[src/rtl/big_sm_template.sv]
// DDR3 command-sequencing FSM: tracks device state, drives registered CS/RAS/CAS/WE.
// Latency: pins change on the same edge as the state register. No backpressure; requests are levels.
// Optional power-down states are enabled by defining POWER_DOWN_EN.
module big_sm_template #(
    parameter int T_RFC   = 8,
    parameter int T_RCD   = 3,
    parameter int T_BURST = 4,
    parameter int T_RP    = 3
) (
    input  logic CLK,
    input  logic RESET,
    input  logic ZQCL,
    input  logic MRS,
    input  logic SRE,
    input  logic SRX,
    input  logic REF,
    input  logic PDE,
    input  logic PDX,
    input  logic ACT,
    input  logic WRITE,
    input  logic READ,
    input  logic WRITE_AP,
    input  logic READ_AP,
    input  logic PRE,
    input  logic CKE,
    output logic CS,
    output logic RAS,
    output logic CAS,
    output logic WE
);

    typedef enum logic [4:0] {
        POWER_ON             = 5'd0,
        RESET_PROCEDURE      = 5'd1,
        INITIALIZATION       = 5'd2,
        ZQ_CALIBRATION       = 5'd3,
        IDLE                 = 5'd4,
        WRITE_LEVELING       = 5'd5,
        SELF_REFRESH         = 5'd6,
        REFRESHING           = 5'd7,
        PRECHARGE_POWER_DOWN = 5'd8,
        ACTIVATING           = 5'd9,
        BANK_ACTIVE          = 5'd10,
        ACTIVE_POWER_DOWN    = 5'd11,
        WRITING              = 5'd12,
        READING              = 5'd13,
        WRITING_AP           = 5'd14,
        READING_AP           = 5'd15,
        PRECHARGING          = 5'd16
    } state_t;

    localparam logic [7:0] RFC_LD   = 8'(T_RFC - 1);
    localparam logic [7:0] RCD_LD   = 8'(T_RCD - 1);
    localparam logic [7:0] BURST_LD = 8'(T_BURST - 1);
    localparam logic [7:0] RP_LD    = 8'(T_RP - 1);

    localparam logic [3:0] CMD_DESEL = 4'b1111;
    localparam logic [3:0] CMD_NOP   = 4'b0111;

    state_t     state;
    state_t     nxt;
    logic [7:0] cnt;
    logic [3:0] cmd;

    assign {CS, RAS, CAS, WE} = cmd;

`ifndef POWER_DOWN_EN
    logic unused_pd;
    assign unused_pd = PDE ^ PDX;
`endif

    // Command issued on the first cycle of a freshly entered state.
    function automatic logic [3:0] entry_cmd(input state_t s);
        case (s)
            ZQ_CALIBRATION:              entry_cmd = 4'b0110;
            WRITE_LEVELING:              entry_cmd = 4'b0000;
            REFRESHING, SELF_REFRESH:    entry_cmd = 4'b0001;
            ACTIVATING:                  entry_cmd = 4'b0011;
            WRITING, WRITING_AP:         entry_cmd = 4'b0100;
            READING, READING_AP:         entry_cmd = 4'b0101;
            PRECHARGING:                 entry_cmd = 4'b0010;
            POWER_ON, RESET_PROCEDURE,
            PRECHARGE_POWER_DOWN,
            ACTIVE_POWER_DOWN:           entry_cmd = CMD_DESEL;
            default:                     entry_cmd = CMD_NOP;
        endcase
    endfunction

    function automatic logic [3:0] hold_cmd(input state_t s);
        case (s)
            POWER_ON, RESET_PROCEDURE, SELF_REFRESH,
            PRECHARGE_POWER_DOWN, ACTIVE_POWER_DOWN: hold_cmd = CMD_DESEL;
            default:                                 hold_cmd = CMD_NOP;
        endcase
    endfunction

    function automatic logic [7:0] load_val(input state_t s);
        case (s)
            REFRESHING:                                 load_val = RFC_LD;
            ACTIVATING:                                 load_val = RCD_LD;
            WRITING, READING, WRITING_AP, READING_AP:   load_val = BURST_LD;
            PRECHARGING:                                load_val = RP_LD;
            default:                                    load_val = 8'd0;
        endcase
    endfunction

    always_comb begin
        nxt = state;
        case (state)
            POWER_ON:        nxt = RESET_PROCEDURE;
            RESET_PROCEDURE: nxt = INITIALIZATION;
            INITIALIZATION:  if (ZQCL) nxt = ZQ_CALIBRATION;
            ZQ_CALIBRATION:  if (!ZQCL) nxt = IDLE;
            IDLE: begin
                if (REF)      nxt = REFRESHING;
                else if (SRE) nxt = SELF_REFRESH;
`ifdef POWER_DOWN_EN
                else if (PDE) nxt = PRECHARGE_POWER_DOWN;
`endif
                else if (MRS) nxt = WRITE_LEVELING;
                else if (ACT) nxt = ACTIVATING;
            end
            WRITE_LEVELING:  if (!MRS) nxt = IDLE;
            SELF_REFRESH:    if (SRX && CKE) nxt = IDLE;
            REFRESHING:      if (cnt == 8'd0) nxt = IDLE;
            ACTIVATING:      if (cnt == 8'd0) nxt = BANK_ACTIVE;
            BANK_ACTIVE: begin
                if (PRE)           nxt = PRECHARGING;
                else if (WRITE_AP) nxt = WRITING_AP;
                else if (READ_AP)  nxt = READING_AP;
                else if (WRITE)    nxt = WRITING;
                else if (READ)     nxt = READING;
`ifdef POWER_DOWN_EN
                else if (PDE)      nxt = ACTIVE_POWER_DOWN;
`endif
            end
            WRITING, READING:       if (cnt == 8'd0) nxt = BANK_ACTIVE;
            WRITING_AP, READING_AP: if (cnt == 8'd0) nxt = PRECHARGING;
            PRECHARGING:            if (cnt == 8'd0) nxt = IDLE;
`ifdef POWER_DOWN_EN
            PRECHARGE_POWER_DOWN:   if (PDX && CKE) nxt = IDLE;
            ACTIVE_POWER_DOWN:      if (PDX && CKE) nxt = BANK_ACTIVE;
`endif
            default:                nxt = POWER_ON;
        endcase
    end

    always_ff @(posedge CLK or negedge RESET) begin
        if (!RESET) begin
            state <= POWER_ON;
            cnt   <= 8'd0;
            cmd   <= CMD_DESEL;
        end else begin
            state <= nxt;
            if (nxt != state) begin
                cmd <= entry_cmd(nxt);
                cnt <= load_val(nxt);
            end else begin
                cmd <= hold_cmd(nxt);
                cnt <= (cnt != 8'd0) ? cnt - 8'd1 : 8'd0;
            end
        end
    end

endmodule

[config.mk]
export PLATFORM = asap7
export DESIGN_NAME = big_sm_template
export DESIGN_NICKNAME = d
export VERILOG_FILES = /design/src/rtl/big_sm_template.sv
export SDC_FILE = /design/constraint.sdc
export NUM_CORES = 1
export LEC_CHECK = 0
export ABC_AREA = 1
export BUFFER_PORTS_ARGS = -buffer_cell BUFx2_ASAP7_75t_R
export CAP_MARGIN = 20
export CORE_MARGIN = 1
export CORE_UTILIZATION = 55
export CORNER = BC
export DETAILED_ROUTE_END_ITERATION = 12
export HOLD_SLACK_MARGIN = 6.0
export PLACE_DENSITY = 0.85
export SLEW_MARGIN = 20
export SYNTH_ARGS = -nofsm -noshare
export SYNTH_HDL_FRONTEND = slang
export SYNTH_SLANG_ARGS = --single-unit
[constraint.sdc]
# times in ps, capacitances in fF
create_clock -name CLK -period 350 [get_ports CLK]
set_clock_uncertainty 15 [all_clocks]
set_input_delay 52.5 -clock CLK [delete_from_list [all_inputs] [get_ports CLK]]
set_output_delay 52.5 -clock CLK [all_outputs]
set_load 5 [all_outputs]
==> results of run 1 <==
## critical path: stages, from the launching register on
cell         delay (ps)
DFFASRHQNx1          76
NAND3x1              36
NOR2x1               21
AO21x1               20
NOR2x1                7
INVx1                10
NOR2x2               13
INVx1                14
OAI21x1              13
AOI21x1              20
NAND2x2              28
NAND2x1              12
NAND2x1              11
## kinds of logic (layout without fill, tap and decap cells)
family	after synthesis	in the layout	share of synthesized area (%)
other cells	1	17	0.150
simple gates	132	132	50.3
flops	17	17	22.1
buf+inv	46	68	9.78
xor+xnor	3	3	1.65
compound gates	42	42	16.1
## flip-flops by register name (all words and copies together) (netlist names)
| register | count |
|---|---|
| state | 5 |
| cmd | 4 |
| cnt | 8 |
## per-stage QoR
| step | power, mW | cell area [um2] |
|---|---|---|
| after floorplan | 0.772 | 29.9 |
| after global placement | 0.828 | 32.4 |
| after detailed placement | 0.835 | 32.4 |
| after CTS | 0.890 | 32.9 |
| after global routing | 0.924 | 32.9 |
| final | 0.886 | 32.9 |
## metal layers
| metal | share of wire (%) | vias to the layer above | track usage (%) |
|---|---|---|---|
| M6 | 0 | 0 | 0 |
| M2 | 38 | 1073 | 15.6 |
| M3 | 51 | 82 | 14.4 |
| M1 | - | 814 | - |
| M5 | 3.5 | 0 | 1.57 |
| M4 | 7.8 | 17 | 1.73 |
| M7 | 0 | - | 0 |
## power by group through the flow
stage | Sequential (mW) | Combinational [mW] | Clock, mW
global route | 0.121 | 0.745 | 0.0568
global placement | 0.122 | 0.706 | 0
finish | 0.120 | 0.711 | 0.0541
detailed placement | 0.123 | 0.712 | 0
CTS | 0.121 | 0.714 | 0.0548
floorplan | 0.116 | 0.656 | 0
## synthesized netlist by cell type, types with 2 or more instances
cell type / number / share of area (%)
NAND3x1: 17 / 9.3
DFFASRHQNx1: 17 / 22
INVx1: 32 / 4.8
OR4x1: 2 / 0.70
NAND2x2: 9 / 4.5
AOI21x1: 15 / 6.0
OAI21x1: 19 / 7.6
AND4x2: 4 / 1.6
BUFx6f: 5 / 2.5
NOR3x1: 7 / 3.8
OR2x2: 4 / 1.2
NOR2x2: 4 / 2.0
XOR2x2: 2 / 1.1
NAND2x1: 41 / 12
INVx5: 2 / 0.70
AO21x1: 6 / 1.8
AND2x2: 6 / 1.8
NOR2x1: 33 / 9.9
OA21x2: 2 / 0.70
INVx2: 5 / 1.0
## path summary, 6_finish.rpt
| kind | to | cells past startpoint | slack [ps] | from |
|---|---|---|---|---|
| max in group asynchronous | cmd[3] | 1 | 280 | RESET |
| min in group CLK | cmd[3] | 4 | 28 | CKE |
| min | cnt[3] | 1 | 8 | RESET |
| max | cnt[2] | 12 | 36 | state[3] |
| max reg2reg | cnt[2] | 12 | 36 | state[3] |
| min reg2reg | state[1] | 3 | 49 | cnt[7] |
## final cells by class
type / instances / area (um2)
multi-input cells: 177 / 19.9
fillers: 284 / 17.9
flip-flops and latches: 17 / 6.44
inverters: 40 / 2.01
repair buffers: 24 / 1.85
well taps: 52 / 1.52
tie cells: 17 / 0.744
clock buffers: 4 / 0.452
==> results.json, run 1 <==
{
  "seq_area_frac_synth_pct": 22.1,
  "rsz_0062_raised_after_global_routing": "false",
  "timing.max_slew.rel_slack_pct": 74.0,
  "clk_path_buf_depth": 2,
  "nets": 296,
  "final_common_cell": "NAND2x1",
  "layout.cells.most_common_list": "NAND2x1, NOR2x1, INVx1",
  "preCtsSetupSlack_ps": 40.1,
  "synthesis.yosys.warnings": 1,
  "peakVddDrop_v": 0.00573,
  "yosys_register_bits": 17,
  "syn_area_per_cell_um2": 0.121,
  "routed-wl-m4_um": 36,
  "worstMarginPinSlew_ps": 83.2,
  "max_clock_freq_mhz": 3180,
  "gp_congestion": 0.527,
  "dieWidth_um": 9.29,
  "synth.lib_cells_used.distinct": 29,
  "swShare_pct": 57.1,
  "ant_nets": 0,
  "cts_tree": "done",
  "placement.io_buffers": 17,
  "setup_slack_ps": 35.8,
  "post_route_cells_drive_above_1_share_pct": 25.8,
  "detailed_place_hpwl_um": 398,
  "worst_setup_path_start_kind": "flop",
  "status": "finished clean",
  "ys_dominant_reg_cell": "DFFASRHQNx1",
  "fin_crit_ps": 314,
  "layout_worst_path_cycle_share_pct": 89.8,
  "cts_bufs_inserted": 3,
  "static_leak_nw": 19.0,
  "finalNonFillerCells": 331,
  "placeableCoreArea_um2": 50.8,
  "worstHoldPathType": "in -> async",
  "routed_wl_per_cell_um": 1.40,
  "power.clock.fraction_pct": 6.1,
  "wl_m3_um": 235,
  "fp.dieArea_um2": 86.3,
  "n_antenna_cell": 0,
  "cp_endpoint_kind": "flop",
  "htreeDepth": 1,
  "postLayoutCoreUtil_pct": 64.8,
  "cts.repair.resized": 0,
  "cts_root_buf": "BUFx2",
  "gr-usage-all-layers_pct": 6.91,
  "vias": 1986,
  "detail_route.drc_violations": 0,
  "drt-m2-wl_um": 174,
  "final-setup-viol-count": 0,
  "dieHeight_um": 9.29,
  "grt_first_pass_wirelength_um": 784,
  "num_io_pins": 20,
  "power.sequential.fraction_pct": 13.6,
  "grt_pass1_vias": 1815,
  "worstSkewPairLatency_ps": 33,
  "finalHoldViolations": 0,
  "syn-cell-area_um2": 29.2,
  "post_route_setup_tns_ps": 0,
  "flow.area_growth_from_synthesis_pct": 12.6,
  "vias_per_cell": 6.00,
  "maxCapViolCount": 0,
  "initial_core_util_pct": 57.5,
  "clk_pin_slew_worst_paths_ps": 22,
  "power_report.internal_total_mw": 0.380,
  "final.hold.worst_slack_ps": 8.26,
  "path_max_fanout": 8,
  "timing.critical_path.required_ps": 355,
  "power_density_nw_per_um2": 26900,
  "share_comb_of_total_power_pct": 80.3,
  "grt_overflow_total": 0,
  "final_max_slew_viol_count": 0,
  "drtIter0Drc": 16,
  "fp-row-count": 26,
  "place_inst": 327,
  "post_synth_inst_count": 241,
  "total_switching_power_mw": 0.506,
  "critical_path_class": "reg -> reg",
  "detail_route.wirelength_um": 462,
  "drt-pass1-iter-count": 3,
  "async_reset_ff_share_pct": 100,
  "post-cts-setup-buffer-count": 0,
  "maximum_number_of_pins_on_one_net_before_global_route_repair": 18,
  "tritoncts_num_sinks": 17,
  "ctsHoldBuffers": 0,
  "critPathArrivalTime_ps": 319
}
Note: power is estimated with default switching activity, not from simulation.
==> run 2, diff against run 1 <==
--- a/config.mk
+++ b/config.mk
@@ -8,13 +8,14 @@
 export ABC_AREA = 1
 export BUFFER_PORTS_ARGS = -buffer_cell BUFx2_ASAP7_75t_R
 export CAP_MARGIN = 20
+export CORE_ASPECT_RATIO = 1.5
 export CORE_MARGIN = 1
 export CORE_UTILIZATION = 55
 export CORNER = BC
+export CTS_CLUSTER_DIAMETER = 10
 export DETAILED_ROUTE_END_ITERATION = 12
 export HOLD_SLACK_MARGIN = 6.0
 export PLACE_DENSITY = 0.85
-export SLEW_MARGIN = 20
 export SYNTH_ARGS = -nofsm -noshare
 export SYNTH_HDL_FRONTEND = slang
 export SYNTH_SLANG_ARGS = --single-unit
==> run 2 against run 1 <==
  * Worst setup slack worse by 3.2 ps
  * Sequential cell count stayed put
  * Combinational power hardly changed
  * Die area is 0.71% higher
  * Non-clock buffer count is 1 lower
  * Wire length is 5.2% higher
==> results.json, run 2 (same netlist as run 1, synthesis figures left out) <==
{
  "status": "finished clean",
  "nets": 295,
  "fill_cells": 298,
  "max_flop_register": "cnt",
  "routed-wl-m4_um": 22,
  "preCtsSetupSlack_ps": 37.9,
  "post-cts-setup-buffer-count": 0,
  "critPathArrivalTime_ps": 323,
  "layout_worst_path_cycle_share_pct": 90.7,
  "gr-usage-all-layers_pct": 7.48,
  "drtIter0Drc": 18,
  "finalNonFillerCells": 342,
  "wl_m3_um": 304,
  "drt-pass1-iter-count": 3,
  "post_route_cells_drive_above_1_share_pct": 25.5,
  "path_max_fanout": 9,
  "layout.cells.most_common_list": "NAND2x1, NOR2x1, INVx1",
  "routed_wl_per_cell_um": 1.42,
  "ant_nets": 0,
  "final_max_slew_viol_count": 0,
  "num_io_pins": 20,
  "rrSetupSlack_ps": 33,
  "fp-row-count": 32,
  "rsz_0062_raised_after_global_routing": "false",
  "detailed_place_hpwl_um": 428,
  "grt_pass1_vias": 1942,
  "place_inst": 338,
  "maximum_number_of_pins_on_one_net_before_global_route_repair": 18,
  "dieHeight_um": 10.9,
  "vias": 1935,
  "fp.dieArea_um2": 86.9,
  "post_route_setup_tns_ps": 0,
  "place_area_um2": 32.7,
  "tritoncts_num_sinks": 17,
  "cts_root_buf": "BUFx2",
  "final-setup-viol-count": 0,
  "initial_core_util_pct": 57.5,
  "grt_first_pass_wirelength_um": 827,
  "peakVddDrop_v": 0.00960,
  "timing.critical_path.required_ps": 356,
  "clk_pin_slew_worst_paths_ps": 20,
  "timing.max_slew.rel_slack_pct": 72.0,
  "clk_path_buf_depth": 2,
  "critical_path_class": "reg -> reg",
  "htreeDepth": 1,
  "dieWidth_um": 7.95,
  "fin_crit_ps": 317,
  "setup_slack_ps": 32.6,
  "placement.io_buffers": 17,
  "vias_per_cell": 5.66,
  "final_common_cell": "NAND2x1",
  "largest_reg_flops": 8,
  "pwr_total_mw": 0.878,
  "detail_route.wirelength_um": 486,
  "n_antenna_cell": 0,
  "design_area_um2": 33.0,
  "grt_overflow_total": 0,
  "layout_top_registers": "cnt (8), state (5), cmd (4)",
  "placeableCoreArea_um2": 50.9,
  "detail_route.drc_violations": 0,
  "gp_congestion": 0.515,
  "timing.reg2reg.worst_path_depth": 11,
  "cp_endpoint_kind": "flop",
  "ctsHoldBuffers": 0,
  "worstMarginPinSlew_ps": 89.6,
  "static_leak_nw": 18.6,
  "finalHoldViolations": 0,
  "maxCapViolCount": 0,
  "worst_setup_path_start_kind": "flop",
  "max_clock_freq_mhz": 3150,
  "power_density_nw_per_um2": 26600,
  "worstSkewPairLatency_ps": 32,
  "drt-m2-wl_um": 148,
  "flow.area_growth_from_synthesis_pct": 12.9,
  "cts.repair.resized": 0,
  "cts_bufs_inserted": 3,
  "worstHoldPathType": "in -> async",
  "cts_tree": "done"
}
==> run 2: cell types whose count changed in the layout (fill, tap and decap cells not counted) <==
| cell | previous run | this run |
|---|---|---|
| BUFx12 | 1 | 0 |
| BUFx2 | 20 | 21 |
| BUFx3 | 7 | 6 |
==> run 2: critical path: stages (launching register included) <==
cell	delay (ps)
DFFASRHQNx1	80
INVx2	26
NAND3x1	14
OAI21x1	18
INVx2	12
NAND2x2	15
OAI21x1	18
NAND3x1	20
NAND2x1	10
AOI21x1	32
NAND2x2	23
NAND2x1	16
==> run 2: final cells by class <==
| type | count | area [um2] | share of cell area, % |
|---|---|---|---|
| flip-flops and latches | 17 | 6.44 | 19.5 |
| well taps | 64 | 1.87 | 5.66 |
| clock buffers | 4 | 0.292 | 0.884 |
| tie cells | 17 | 0.744 | 2.25 |
| multi-input cells | 177 | 19.9 | 60.2 |
| repair buffers | 23 | 1.76 | 5.35 |
| inverters | 40 | 2.01 | 6.10 |
==> run 2: path summary, 6_finish.rpt <==
path	from	end
max reg2reg	state[3]	cmd[2]
min in group CLK	CKE	cmd[3]
min reg2reg	cnt[7]	state[1]
max	state[3]	cmd[2]
min	RESET	cnt[5]
max in group asynchronous	RESET	cmd[3]
==> run 2: layer usage <==
layer | up-vias | global-route usage (%) | part of all wire [%]
M1 | 811 | - | -
M2 | 1064 | 13.4 | 30
M3 | 49 | 18.4 | 63
M6 | 0 | 0 | 0
M7 | - | 0 | 0
M4 | 11 | 1.30 | 4.5
M5 | 0 | 2.22 | 2.3
==> run 2: power by group <==
part	internal (mW)	leakage [nW]	switching (mW)
sequential	0.0979	1.85	0.0323
clock	0.0153	0.174	0.0214
combinational	0.254	16.6	0.457
total	0.367	18.6	0.511
==> run 2: through the flow <==
step           util (%)  hold WS, ps
2_1_floorplan         -         11.7
3_3_place_gp       64.3         44.8
3_5_place_dp       64.3         44.8
4_1_cts            64.9         9.03
5_1_grt            64.9         7.06
6_report           64.9         9.61
